`src/rtl/tt_pkg.sv`:
```
// Shared types and sizes for the truth-table scanner.
package tt_pkg;
  localparam int TT_W  = 128;
  localparam int NIB_N = 32;
  localparam int N_IN  = 7;

  typedef enum logic [1:0] {
    ST_IDLE   = 2'd0,
    ST_SCAN   = 2'd1,
    ST_EMIT   = 2'd2,
    ST_FINISH = 2'd3
  } tt_state_e;
endpackage

```
`src/rtl/tt_nib_ser.sv`:
```
// 128-bit to 4-bit valid/ready serializer, MSB nibble first.
module tt_nib_ser
  import tt_pkg::*;
(
  input  logic            clk,
  input  logic            rst_n,
  input  logic            load_i,
  input  logic [TT_W-1:0] data_i,
  input  logic            ready_i,
  output logic [3:0]      data_o,
  output logic            valid_o,
  output logic            last_o
);
  logic [TT_W-1:0] sr_q;
  logic [4:0]      cnt_q;
  logic            vld_q;
  logic            fire;

  assign fire    = vld_q & ready_i;
  assign data_o  = sr_q[TT_W-1 -: 4];
  assign valid_o = vld_q;
  assign last_o  = fire && (cnt_q == 5'(NIB_N-1));

  always_ff @(posedge clk or negedge rst_n) begin
    if (!rst_n) begin
      sr_q  <= '0;
      cnt_q <= '0;
      vld_q <= 1'b0;
    end else if (load_i) begin
      sr_q  <= data_i;
      cnt_q <= '0;
      vld_q <= 1'b1;
    end else if (fire) begin
      sr_q  <= sr_q << 4;
      cnt_q <= cnt_q + 5'd1;
      if (cnt_q == 5'(NIB_N-1)) vld_q <= 1'b0;
    end
  end
endmodule

```
`src/rtl/tt_scanner.sv`:
```
// Walks all 128 input combinations of a 7-input function, records the
// responses into a truth table and streams it out as 32 hex nibbles.
module tt_scanner
  import tt_pkg::*;
#(
  parameter int SETTLE = 2
) (
  input  logic            clk,
  input  logic            rst_n,
  input  logic            start,
  output logic [N_IN-1:0] x,
  input  logic            f_in,
  output logic            busy,
  output logic [3:0]      nib_data,
  output logic            nib_valid,
  input  logic            nib_ready,
  output logic            done
);
  tt_state_e       state_q, state_d;
  logic [N_IN-1:0] idx_q, idx_d;
  logic [3:0]      hold_q, hold_d;
  logic [TT_W-1:0] tt_q, tt_d;
  logic            ser_load, ser_last;

  // x comes straight from the index register, so it holds 127 after a scan.
  assign x    = idx_q;
  assign busy = (state_q != ST_IDLE);
  assign done = (state_q == ST_FINISH);

  always_ff @(posedge clk or negedge rst_n) begin
    if (!rst_n) begin
      state_q <= ST_IDLE;
      idx_q   <= '0;
      hold_q  <= '0;
      tt_q    <= '0;
    end else begin
      state_q <= state_d;
      idx_q   <= idx_d;
      hold_q  <= hold_d;
      tt_q    <= tt_d;
    end
  end

  always_comb begin
    state_d  = state_q;
    idx_d    = idx_q;
    hold_d   = hold_q;
    tt_d     = tt_q;
    ser_load = 1'b0;
    case (state_q)
      ST_IDLE: begin
        if (start) begin
          state_d = ST_SCAN;
          idx_d   = '0;
          hold_d  = '0;
          tt_d    = '0;
        end
      end
      ST_SCAN: begin
        if (hold_q == 4'(SETTLE-1)) begin
          tt_d[idx_q] = f_in;
          hold_d      = '0;
          // Last index: leave for EMIT instead of wrapping back to 0.
          if (idx_q == N_IN'(TT_W-1)) begin
            state_d  = ST_EMIT;
            ser_load = 1'b1;
          end else begin
            idx_d = idx_q + 1'b1;
          end
        end else begin
          hold_d = hold_q + 4'd1;
        end
      end
      ST_EMIT: begin
        if (ser_last) state_d = ST_FINISH;
      end
      ST_FINISH: state_d = ST_IDLE;
      default:   state_d = ST_IDLE;
    endcase
  end

  // Loaded from tt_d so the final sample lands in the serializer too.
  tt_nib_ser u_ser (
    .clk     (clk),
    .rst_n   (rst_n),
    .load_i  (ser_load),
    .data_i  (tt_d),
    .ready_i (nib_ready),
    .data_o  (nib_data),
    .valid_o (nib_valid),
    .last_o  (ser_last)
  );
endmodule

```
`config.mk`:
```
export PLATFORM = ihp-sg13g2
export DESIGN_NAME = tt_scanner
export DESIGN_NICKNAME = d
export VERILOG_FILES = /design/src/rtl/tt_pkg.sv /design/src/rtl/tt_nib_ser.sv /design/src/rtl/tt_scanner.sv
export SDC_FILE = /design/constraint.sdc
export NUM_CORES = 1
export LEC_CHECK = 0
export BUFFER_PORTS_ARGS = -buffer_cell sg13g2_buf_4
export CELL_PAD_IN_SITES_DETAIL_PLACEMENT = 2
export CELL_PAD_IN_SITES_GLOBAL_PLACEMENT = 2
export CORE_MARGIN = 22
export CORE_UTILIZATION = 36
export CTS_CLUSTER_SIZE = 6
export DETAILED_ROUTE_END_ITERATION = 7
export PLACE_DENSITY_LB_ADDON = 0.1
export SKIP_LAST_GASP = 1
export SLEW_MARGIN = 20
export SYNTH_ARGS = -nofsm -noshare
export SYNTH_HDL_FRONTEND = slang
export SYNTH_HIERARCHICAL = 1
export SYNTH_SLANG_ARGS = --single-unit
```
`constraint.sdc`:
```
create_clock -name clk -period 1.7 [get_ports clk]
set_clock_uncertainty 0.1 [all_clocks]
set_input_delay 0.34 -clock clk [delete_from_list [all_inputs] [get_ports clk]]
set_output_delay 0.34 -clock clk [all_outputs]
set_load 0.1 [all_outputs]
```
---- Word level (Yosys, flattened, before mapping) ----
Cells that the tools add are included.
operators by class
  $add $sub $neg .......................... 3
  multiply operators ...................... 0
  divide/modulo/power cells ............... 0
  order comparisons ....................... 2
  eq/ne operators ......................... 11
  shifts and indexed selects .............. 0
  mux-type cells .......................... 28
  bitwise logic cells ..................... 1
  reduce and logical (&&, ||, !) cells .... 11
operators with widths
  kind                   number
  $mux W128              4
  $pmux W128 S2          1
  $bwmux W128            1
  $mux W7                3
  $pmux W7 S2            1
  $mux W5                2
  $ne A2 B2 Y1 const B   5
  $lt A7 B8 Y1 const B   1
  $mux W2                4
  $mux W4                2
  $pmux W2 S4            1
  $pmux W4 S2            1
  $reduce_and A4 Y1      2
  $reduce_bool A2 Y1     4
  $add A7 B1 Y7 const B  1
  $demux W1 S7           1
  $eq A7 B7 Y1 const B   1
  $ge A7 B1 Y1 const B   1
  $mux W1                7
  $add A5 B1 Y5 const B  1
  $eq A5 B5 Y1 const B   1
  $add A4 B1 Y4 const B  1
  $eq A2 B2 Y1 const B   2
  $eq A4 B1 Y1 const B   1
  other kinds (5)        7
storage, ports and cells
  register bits ........................... 275
  latch bits .............................. 0
  bits in writable memories ............... 0
  memory bits (read-only) ................. 0
  bits of input ports ..................... 5
  output and inout bits ................... 14
  word-level logic and storage cells ...... 63
  memories kept ........................... 0

---- Longest topological paths before layout ----
Gate-level depths: netlist of run 1.
  depth in word-level cells ............... 8
  gate-level depth with buffers ........... 10

---- Hierarchy ----
Netlist of run 1, hierarchy kept.
modules (own cells, without submodules)
  module      instances  cells each  area an instance (um^2)  sequential area each (um^2)
  tt_scanner  1          873         13393.7                  6907.4
  tt_nib_ser  1          448         12109.3                  6564.5

---- Least setup slack after synthesis of run 1 ----
Ideal clock, no wire load.
  path kind ............................... flip-flop to flip-flop
  start ................................... register idx_q[3] (netlist: x[3])
  end ..................................... register u_ser.sr_q[56]
  setup time .............................. 0.122 ns
  arrival ................................. 1.721 ns
  data required time ...................... 1.478 ns
  slack ................................... -0.243 ns
  cell stages (with the launch flop) ...... 9
  period minus slack after synthesis ...... 1.943 ns
  cell sequence ........................... dfrbpq_1 -> buf_2 -> nand4_1 -> nor4_2 -> and2_1 -> buf_2 -> buf_4 -> buf_2 -> mux2_1
on the way
  elaborated cells on any way between the ends .. 14
RTL lines
  what                                             line              RTL
  start, declared                                  tt_scanner.sv:20  logic [N_IN-1:0] idx_q, idx_d;
  start signal, assigned                           tt_scanner.sv:38  idx_q <= idx_d;
  $eq A7 B7 Y1 (*)                                 tt_scanner.sv:64  if (idx_q == N_IN'(TT_W-1)) begin
  $mux W1 (*)                                      tt_scanner.sv:64
  $mux W1 (*)                                      tt_scanner.sv:60  if (hold_q == 4'(SETTLE-1)) begin
  $mux W1 (*)                                      tt_scanner.sv:50  case (state_q)
  via ser_load                                     tt_scanner.sv:23  logic ser_load, ser_last;
  $mux W128 or $reduce_bool A2 Y1 (tied branches)  n/a
  end signal, assigned                             tt_nib_ser.sv:30  sr_q <= data_i;
  end signal, assigned                             tt_nib_ser.sv:34  sr_q <= sr_q << 4;
  end, declared                                    tt_nib_ser.sv:14  logic [TT_W-1:0] sr_q;
The timed path passes the listed nets; every way through them passes the cells marked *.
A chain may end at the register's enable or synchronous reset.

---- Final worst setup path of run 1 ----
  start ................................... register hold_q[2]
  end ..................................... register u_ser.sr_q[8]
on the way
  word-level cells in the longest chain between the ends .. 4
  elaborated cells on any way between the ends .. 7
ends and longest elaborated chain
  what                    line              RTL
  start, declared         tt_scanner.sv:21  logic [3:0] hold_q, hold_d;
  start signal, assigned  tt_scanner.sv:39  hold_q <= hold_d;
  $eq A4 B1 Y1            tt_scanner.sv:60
  $mux W128               tt_scanner.sv:60
  $pmux W128 S2           tt_scanner.sv:50
  via tt_d[8]             tt_scanner.sv:22  logic [TT_W-1:0] tt_q, tt_d;
  $mux W128               tt_nib_ser.sv:29  end else if (load_i) begin
The timed path passes the listed nets, and every way through them passes these cells.

==> flow_summary_export.csv, run 1 <==
group,metric,value,unit
logic_synthesis,synth_xor_area_share,0.228,%
flow_run,cap_violations,0,
drt,wl_metal3,24300,um
global_route,grt.overflow.total,0,
finish,final_util,41.0,%
placed_design,port_buffers,18,
finish,nNetsFinal,1510,
pwr,switching_share,19.9,%
sta,fmax,0.623,GHz
logic_synthesis,synth_compound_area_share,5.50,%
setup_path,crit_start,"hold_q[2]$_DFFE_PN0P_",
logic_synthesis,yosysTopAreaCell,"dfrbpq_1",
global_route,grt_pass1_wl,84500,um
global_route,grt_antenna_before_repair,0,
sta,worst_slack,0.0938,ns
pwr,power_frac_comb,11.8,%
finish,drive_above_1_share,15.4,%
pwr,p_leak,2750,nW
status,outcome,"completed",
finish,diodes,0,
die,core-area,70400,um2
logic_synthesis,synth-simple-area-share,16.7,%
setup_path,critPathMaxFanout,6,
setup_path,worst_ep_required_time,1.81,ns
finish,layout_common_cells,"271 x nand2_1, 268 x dfrbpq_1, 253 x mux2_1",
pwr,vdd_ir_drop_max,24.6,mV
finish,final_common_cell,"nand2_1",
logic_synthesis,yosysSeqAreaShare,52.8,%
logic_synthesis,synth_top_area_share,52.8,%
setup_path,rr_startpoint,"hold_q[2]$_DFFE_PN0P_",
global_route,grt_usage,7.60,%
die,io-pin-count,19,
drt,drcViolationCount,0,
finish,synthToLayoutAreaGrowth,13.0,%
setup_path,worstSetupStartpointType,"flip-flop",
pwr,seqPwrFrac,51.7,%
sta,report.final.slew_viol_count,0,
die,die-area,96200,um2
logic_synthesis,synth-seq-cells,275,
clock_network,cts_tree,"built",
die,die_y,310,um
clock_network,clkLatencyLatePin,0.34,ns
finish,finalInstanceArea,28800,um2
pwr,power.net_switching,3.62,mW
sta,relSlewSlack,86.6,%
global_route,grt_pass1_vias,11100,
clock_network,cts_buffers,55,
finish,fillers,4451,
logic_synthesis,synth_nets,1326,
logic_synthesis,syn_avg_cell_area,19.3,um2
sta,drv_fanout,0,
setup_path,cp.arrival,1.72,ns
pwr,internal-power,14.6,mW
drt,final_antenna_net_count,0,
sta,hold_viol,0,
sta,tns,0,ns
logic_synthesis,muxShareOfSynthArea,18.1,%
die,nWellTaps,0,
setup_path,path_class,"flip-flop to flip-flop",
sta,worst_pin_slew,0.337,ns
setup_path,end_kind,"flip-flop",
sta,period_share,94.5,%
die,initial_core_util,36.2,%
hold_path,hold_path.class,"primary input to asynchronous set/reset pin",
logic_synthesis,ys_types,36,
drt,wl_per_cell,36.9,um
logic_synthesis,synth_comb_area_leader,"multiplexers",
placed_design,place_inst,1441,
sta,setup_viol,0,
clock_network,cts_sinks,275,
logic_synthesis,synth_cells,1321,
sta,finalCriticalPeriod,1.61,ns
clock_network,clockRootBuffer,"buf_8",
sta,hold_slack,0.157,ns
logic_synthesis,yosys-top-cells-area,"dfrbpq_1 53%, mux2_1 18%, nand2_1 7.7%",
clock_network,clock_path_buffers,3,
logic_synthesis,synthFlopType,"dfrbpq_1",
drt,drt-metal2-wl,30200,um
placed_design,dp_hpwl,41300,um
drt,dr.pass1.iters,4,
drt,vias,9819,
pwr,power,18.2,mW
clock_network,clkTransAtPathRegs,0.02,ns
finish,stdcell_count,1511,
drt,drtIter0Drc,294,
placed_design,dp_worst_setup_slack,0.0897,ns
global_route,grt_max_degree,9,
clock_network,htreeDepth,3,
die,rows,70,
pwr,clock_power_share,36.5,%
logic_synthesis,synth_area,25500,um2
drt,wl_metal4,1210,um
drt,totalWireLength,55700,um
die,die_width,310,um
drt,viasPerCell,6.50,
pwr,p_per_area,631,nW/um2
placed_design,gp_congestion,0.459,
sta,rsz0062_at_grt,"true",
placed_design,placed_area,26300,um2
logic_synthesis,yosysWarnings,4,
## routing by layer
metal / GRT usage [%] / vias up / part of all wire, %
Metal1: - / 5048 / -
Metal2: 18.9 / 4678 / 54
Metal3: 12.1 / 91 / 44
Metal4: 0.0706 / 2 / 2.2
Metal5: 0 / - / 0.038
## registers in the layout, indices dropped and copies added (netlist names)
signal / cells
hold_q: 4
state_q: 2
tt_q: 128
u_ser/cnt_q: 5
u_ser/sr_q: 128
u_ser/valid_o: 1
x: 7
## cell usage after synthesis, types with 3 or more instances
library cell and number:
dfrbpq_1 275, nand2_1 271, mux2_1 253, nor2_1 141
o21ai_1 137, buf_2 41, buf_1 34, buf_4 18
nor3_2 16, buf_8 12, buf_16 11, nand3_1 10
nor2b_1 9, nand4_1 8, or4_1 8, and2_1 7
or3_1 7, a21oi_1 6, nand2b_1 6, nor4_2 6
a22oi_1 5, inv_1 5, or2_1 5, a21o_1 4
and4_1 4, and3_1 3, nor2_2 3, or4_2 3
## worst max-delay path: stages (launching register included)
cell	delay [ns]
dfrbpq_1	0.22
or2_2	0.19
buf_1	0.10
or4_2	0.29
buf_1	0.22
nor2_1	0.10
o21ai_1	0.12
mux2_1	0.14
## worst paths after layout
| path | slack (ns) | endpoint | depth (start not counted) |
|---|---|---|---|
| worst max register to register | 0.09 | u_ser/sr_q[8]$_DFFE_PN0P_ | 7 |
| max in group asynchronous | 0.81 | tt_q[78]$_DFF_PN0_ | 3 |
| worst max-delay path | 0.09 | u_ser/sr_q[8]$_DFFE_PN0P_ | 7 |
| min in group clk | 0.17 | u_ser/cnt_q[1]$_DFFE_PN0P_ | 4 |
| worst min register to register | 0.20 | u_ser/sr_q[0]$_DFFE_PN0P_ | 2 |
| worst min-delay path | 0.16 | u_ser/sr_q[39]$_DFFE_PN0P_ | 1 |
## power by group through the flow
stage,Sequential (mW),Combinational (mW),Clock (mW)
2_1_floorplan,9.61,1.64,0
3_3_place_gp,9.45,2.10,0
3_5_place_dp,9.47,2.12,0
4_1_cts,9.40,2.13,6.73
5_1_grt,9.43,2.33,6.96
6_report,9.40,2.14,6.65
## layout make-up
cell class / instances / area [um2] / area share [%]
flip-flops and latches: 275 / 13500 / 46.8
multi-input cells: 924 / 10300 / 35.9
repair buffers: 243 / 2540 / 8.80
clock buffers: 62 / 2430 / 8.41
inverters: 6 / 34.5 / 0.120
clock inverters: 1 / 5.44 / 0.0189
## cells by family after synthesis
| logic type | after synthesis |
|---|---|
| and+or+nand+nor | 514 |
| DFF | 275 |
| muxes | 254 |
| AOI/OAI and AO/OA | 152 |
| buffers and inverters | 122 |
| xor gates and xnor gates | 4 |
## what timing repair did
action,CTS,global route
gates resized for setup,0,11
endpoints found under the hold margin,0,0
setup endpoints to repair,0,39
setup buffers,0,7
hold buffers,0,0
Power figures use the tool's default switching activity.
==> run 2: changes to the inputs <==
--- a/config.mk
+++ b/config.mk
@@ -14,2 +14,3 @@
 export DETAILED_ROUTE_END_ITERATION = 7
+export MAX_ROUTING_LAYER = Metal4
 export PLACE_DENSITY_LB_ADDON = 0.1
==> constraint.sdc (replaced) <==
create_clock -name clk -period 1.7 [get_ports clk]
set_clock_uncertainty 0.1 [all_clocks]
set_input_delay 0.085 -clock clk [delete_from_list [all_inputs] [get_ports clk]]
set_output_delay 0.085 -clock clk [all_outputs]
set_load 0.1 [all_outputs]
==> run 2 against run 1 <==
Against the previous run:
- via count up 0.57%
- clock-buffer cell count up 4
- cell area up 0.41%
- clock power up 1%
- total power up 0.19%
- utilization up 0.17 points
- first-iteration DRC count up 2.4%
- critical path depth up 1
- final cell count up 0.79%
- largest cell class unchanged
==> flow_summary_export.csv, run 2 (synthesis gave the netlist of run 1 again) <==
group,metric,value,unit
drt,drtIter0Drc,301,
placed_design,port_buffers,18,
setup_path,crit_chain,"nor2b_1, buf_2, nand4_1, buf_1, buf_1, nor2_1, o21ai_1, mux2_1",
clock_network,clockRootBuffer,"buf_8",
global_route,grt_max_degree,9,
setup_path,end_kind,"flip-flop",
setup_path,crit_start,"hold_q[0]$_DFFE_PN0P_",
clock_network,cts_buffers,55,
die,io-pin-count,19,
sta,finalCriticalPeriod,1.61,ns
sta,worst_pin_slew,0.372,ns
setup_path,worstSetupStartpointType,"flip-flop",
global_route,grt_usage,10.6,%
die,rows,70,
setup_path,max_stage_delay,0.24,ns
setup_path,rr_startpoint,"hold_q[0]$_DFFE_PN0P_",
clock_network,cts_tree,"built",
drt,vias,9875,
drt,totalWireLength,56000,um
die,core-area,70400,um2
flow_run,cap_violations,0,
pwr,p_leak,2750,nW
clock_network,clock_path_buffers,3,
sta,hold_slack,0.198,ns
setup_path,cp.arrival,1.73,ns
setup_path,path_class,"flip-flop to flip-flop",
die,die-area,96200,um2
global_route,grt_antenna_before_repair,1,
finish,drive_above_1_share,14.1,%
global_route,grt.overflow.total,0,
finish,stdcell_count,1523,
pwr,power,18.2,mW
status,outcome,"completed",
drt,dr.pass1.iters,4,
setup_path,worst_ep_required_time,1.82,ns
placed_design,place_inst,1444,
clock_network,cts_sinks,275,
clock_network,htreeDepth,3,
pwr,vdd_ir_drop_max,20.0,mV
placed_design,placed_area,26200,um2
placed_design,gp_congestion,0.561,
sta,fmax,0.623,GHz
clock_network,clkTransAtPathRegs,0.02,ns
finish,final_common_cell,"nand2_1",
finish,layout_common_cells,"271 x nand2_1, 268 x dfrbpq_1, 253 x mux2_1",
die,die_y,310,um
die,nWellTaps,0,
hold_path,hold_path.class,"flip-flop to flip-flop",
setup_path,critPathMaxFanout,8,
pwr,p_per_area,629,nW/um2
finish,nNetsFinal,1518,
placed_design,dp_hpwl,41600,um
finish,final_util,41.1,%
clock_network,clkLatencyLatePin,0.35,ns
sta,relSlewSlack,85.2,%
setup_path,reg2reg_depth,8,
sta,report.final.slew_viol_count,0,
finish,finalInstanceArea,28900,um2
drt,viasPerCell,6.48,
setup_path,r2r_end,"u_ser/sr_q[102]$_DFFE_PN0P_",
global_route,grt_pass1_wl,85300,um
sta,setup_viol,0,
global_route,grt_pass1_vias,11200,
setup_path,endpoint,"u_ser/sr_q[102]$_DFFE_PN0P_",
setup_path,r2r_setup_slack,0.09,ns
setup_path,crit_top_cell,"buf_1",
drt,drcViolationCount,0,
drt,wl_per_cell,36.8,um
finish,diodes,0,
drt,final_antenna_net_count,0,
setup_path,slowest_stage,"buf_1",
sta,period_share,94.4,%
sta,hold_viol,0,
die,initial_core_util,36.2,%
sta,drv_fanout,0,
die,die_width,310,um
finish,synthToLayoutAreaGrowth,13.5,%
[run 2: changes by cell type in the layout (fill, tap and decap cells not counted), sizes merged]
cell         delta
dlygate4sd3     +4
buf             +8
[run 2: worst min path at each step]
stage | slack, ns | start | end | cells past startpoint
floorplan | 0.08 | rst_n | hold_q[0]$_DFFE_PN0P_ | 0
global placement | 0.19 | u_ser/sr_q[3]$_DFFE_PN0P_ | u_ser/sr_q[3]$_DFFE_PN0P_ | 2
detailed placement | 0.19 | u_ser/sr_q[3]$_DFFE_PN0P_ | u_ser/sr_q[3]$_DFFE_PN0P_ | 2
CTS | 0.20 | tt_q[106]$_DFF_PN0_ | tt_q[106]$_DFF_PN0_ | 2
global route | 0.22 | tt_q[24]$_DFF_PN0_ | tt_q[24]$_DFF_PN0_ | 2
finish | 0.20 | u_ser/sr_q[3]$_DFFE_PN0P_ | u_ser/sr_q[3]$_DFFE_PN0P_ | 2
[run 2: layout make-up]
class                           instances  area (um2)
Clock inverter                          1        5.44
Fill cell                            4427       41400
Sequential cell                       275       13500
Multi-Input combinational cell        924       10300
Inverter                                6        34.5
Clock buffer                           66        2450
Timing Repair Buffer                  251        2630
[run 2: critical path: cells and delay by family (launching register included)]
kind            cells  cell delay (ns)
compound gates      1             0.10
mux                 1             0.12
simple gates        3             0.41
flops               1             0.22
buf+inv             3             0.53
[run 2: what timing repair did]
item | in CTS | in global routing
hold endpoints to repair | 7 | 0
gates cloned | 0 | 0
setup buffers | 1 | 7
resized for setup | 1 | 12
pin swaps | 2 | 6
hold buffers | 4 | 0
endpoints found under the setup margin | 30 | 47
[run 2: metrics by stage]
step / setup TNS [ns] / worst slack, ns
2_1_floorplan: -3.91 / -0.0367
3_3_place_gp: -0.00519 / -0.00388
3_5_place_dp: -1.57 / -0.0906
4_1_cts: -0.00125 / -0.00125
5_1_grt: -0.00197 / -0.00192
6_report: 0 / 0.0948
[run 2: metal layers]
metal / track usage, % / share of wire (%) / wire (um) / up-vias
Metal5: - / 0 / 0 / -
Metal4: 0.0530 / 1.9 / 1050 / 0
Metal3: 11.9 / 43 / 24000 / 83
Metal2: 19.4 / 55 / 31000 / 4699
Metal1: - / - / - / 5093
[run 2: report_power, final]
part           switching [mW]  internal, mW  total [mW]
Sequential              0.155          9.23        9.38
Combinational            1.28         0.838        2.12
Clock                    2.20          4.52        6.72
Total                    3.63          14.6        18.2
==> run 3: changes to the inputs <==
- CORE_ASPECT_RATIO: unset -> 1.25
==> run 3 against run 2 <==
Against the previous run:
- the run now ends with setup timing unresolved
- final cell count rose by 1.2%
- sequential power is essentially flat
- die area increased by 0.15%
- first-iteration DRC count up 14%
- total power grew 2.6%
- largest cell class unchanged
==> flow_summary_export.csv, run 3 (synthesis gave the netlist of run 1 again) <==
group,metric,value,unit
setup_path,rr_startpoint,"hold_q[0]$_DFFE_PN0P_",
setup_path,r2r_end,"u_ser/sr_q[113]$_DFFE_PN0P_",
status,outcome,"finished with violations",
finish,final_common_cell,"nand2_1",
global_route,grt_usage,10.8,%
pwr,p_per_area,639,nW/um2
status,violations,"setup timing",
setup_path,slowest_stage,"nor4_2",
die,core-area,70100,um2
setup_path,end_kind,"flip-flop",
setup_path,r2r_setup_slack,-0.006,ns
placed_design,gp_congestion,0.574,
finish,layout_common_cells,"271 x nand2_1, 267 x dfrbpq_1, 253 x mux2_1",
sta,drv_fanout,0,
setup_path,crit_chain,"nand2b_1, buf_1, nor4_2, buf_1, nand2_1, o21ai_1, mux2_1",
setup_path,cp.arrival,1.75,ns
clock_network,cts_tree,"built",
flow_run,cap_violations,0,
sta,worst_slack,-0.00592,ns
pwr,power.net_switching,3.72,mW
global_route,grt_antenna_before_repair,0,
pwr,power_frac_comb,11.4,%
setup_path,crit_start,"hold_q[0]$_DFFE_PN0P_",
sta,period_share,100,%
drt,viasPerCell,6.42,
setup_path,worst_ep_required_time,1.75,ns
die,die_width,282,um
global_route,grt_pass1_vias,11400,
pwr,power,18.7,mW
pwr,seqPwrFrac,50.3,%
clock_network,htreeDepth,3,
drt,final_antenna_net_count,0,
drt,drtIter0Drc,344,
pwr,clock_power_share,38.3,%
finish,diodes,0,
sta,worst_pin_slew,0.310,ns
placed_design,dp_hpwl,42500,um
die,die_y,342,um
drt,drcViolationCount,0,
sta,relSlewSlack,87.6,%
global_route,grt_pass1_wl,87000,um
sta,fmax,0.586,GHz
placed_design,port_buffers,18,
sta,tns,-0.00592,ns
drt,totalWireLength,57100,um
drt,dr.pass1.iters,4,
setup_path,critPathMaxFanout,7,
finish,finalInstanceArea,29300,um2
setup_path,max_stage_delay,0.26,ns
sta,report.final.slew_viol_count,0,
clock_network,cts_sinks,275,
sta,hold_slack,0.0734,ns
pwr,vdd_ir_drop_max,23.4,mV
setup_path,crit_top_cell,"buf_1",
placed_design,placed_area,26500,um2
global_route,grt_max_degree,9,
clock_network,clkLatencyLatePin,0.27,ns
sta,finalCriticalPeriod,1.71,ns
setup_path,reg2reg_depth,7,
clock_network,cts_buffers,55,
finish,drive_above_1_share,14.0,%
setup_path,path_class,"flip-flop to flip-flop",
sta,setup_viol,1,
setup_path,path_delay_family,"simple AND/OR/NAND/NOR gates",
die,die-area,96300,um2
finish,synthToLayoutAreaGrowth,14.8,%
hold_path,hold_path.class,"primary input to asynchronous set/reset pin",
pwr,switching_share,19.9,%
clock_network,clock_path_buffers,3,
setup_path,cp_num_buf_inv,2,
clock_network,clockRootBuffer,"buf_16",
finish,nNetsFinal,1536,
die,initial_core_util,36.4,%
die,rows,78,
placed_design,dp_worst_setup_slack,-0.0133,ns
drt,vias,9887,
setup_path,worstSetupStartpointType,"flip-flop",
sta,rsz0062_at_grt,"true",
global_route,grt.overflow.total,0,
die,nWellTaps,0,
pwr,internal-power,15.0,mW
sta,hold_viol,0,
drt,wl_per_cell,37.1,um
clock_network,clkTransAtPathRegs,0.02,ns
die,io-pin-count,19,
pwr,p_leak,2710,nW
## run 3: cell types whose count changed in the layout (fill, tap and decap cells not counted), moves of 3 or more
cell	before	now
buf_8	34	25
dlygate4sd3_1	4	1
buf_1	141	161
buf_4	37	33
buf_16	48	58
buf_2	53	57
## run 3: area by class of cell
cell class,count,area (um2)
repair buffers,269,2750
flip-flops and latches,275,13500
clock inverters,1,5.44
inverters,6,34.5
clock buffers,66,2650
fillers,4410,40800
multi-input cells,924,10300
## run 3: metrics by stage
stage,utilization (%),instances
2_1_floorplan,-,1321
3_3_place_gp,37.9,1468
3_5_place_dp,37.9,1468
4_1_cts,41.7,1539
5_1_grt,41.8,1541
6_report,41.8,1541
## run 3: layer usage
metal / routed length, um / GRT usage [%] / vias up
Metal5: 0 / - / -
Metal4: 303 / 0.0668 / 0
Metal3: 23300 / 11.4 / 54
Metal2: 33600 / 20.8 / 4717
Metal1: - / - / 5116
## run 3: how the worst max path moves through the flow
stage,to,slack [ns],cells after the start
floorplan,u_ser/sr_q[10]$_DFFE_PN0P_,-0.04,7
global route,u_ser/sr_q[65]$_DFFE_PN0P_,-0.06,8
global placement,u_ser/sr_q[51]$_DFFE_PN0P_,0.04,8
CTS,u_ser/sr_q[51]$_DFFE_PN0P_,0.02,8
finish,u_ser/sr_q[113]$_DFFE_PN0P_,-0.006,7
detailed placement,u_ser/sr_q[74]$_DFFE_PN0P_,-0.01,6
## run 3: power groups by stage
| stage | sequential [mW] | clock, mW | combinational, mW |
|---|---|---|---|
| after floorplan | 9.61 | 0 | 1.64 |
| after global placement | 9.45 | 0 | 2.14 |
| after detailed placement | 9.46 | 0 | 2.16 |
| after CTS | 9.40 | 7.23 | 2.17 |
| after global routing | 9.42 | 7.48 | 2.32 |
| final | 9.40 | 7.16 | 2.14 |
## run 3: what timing repair did
item	CTS	global route
gates resized for setup	0	5
setup buffers	3	2
pin swaps	1	2
hold endpoints to repair	2	0
hold buffers	1	0
setup endpoints to repair	2	66
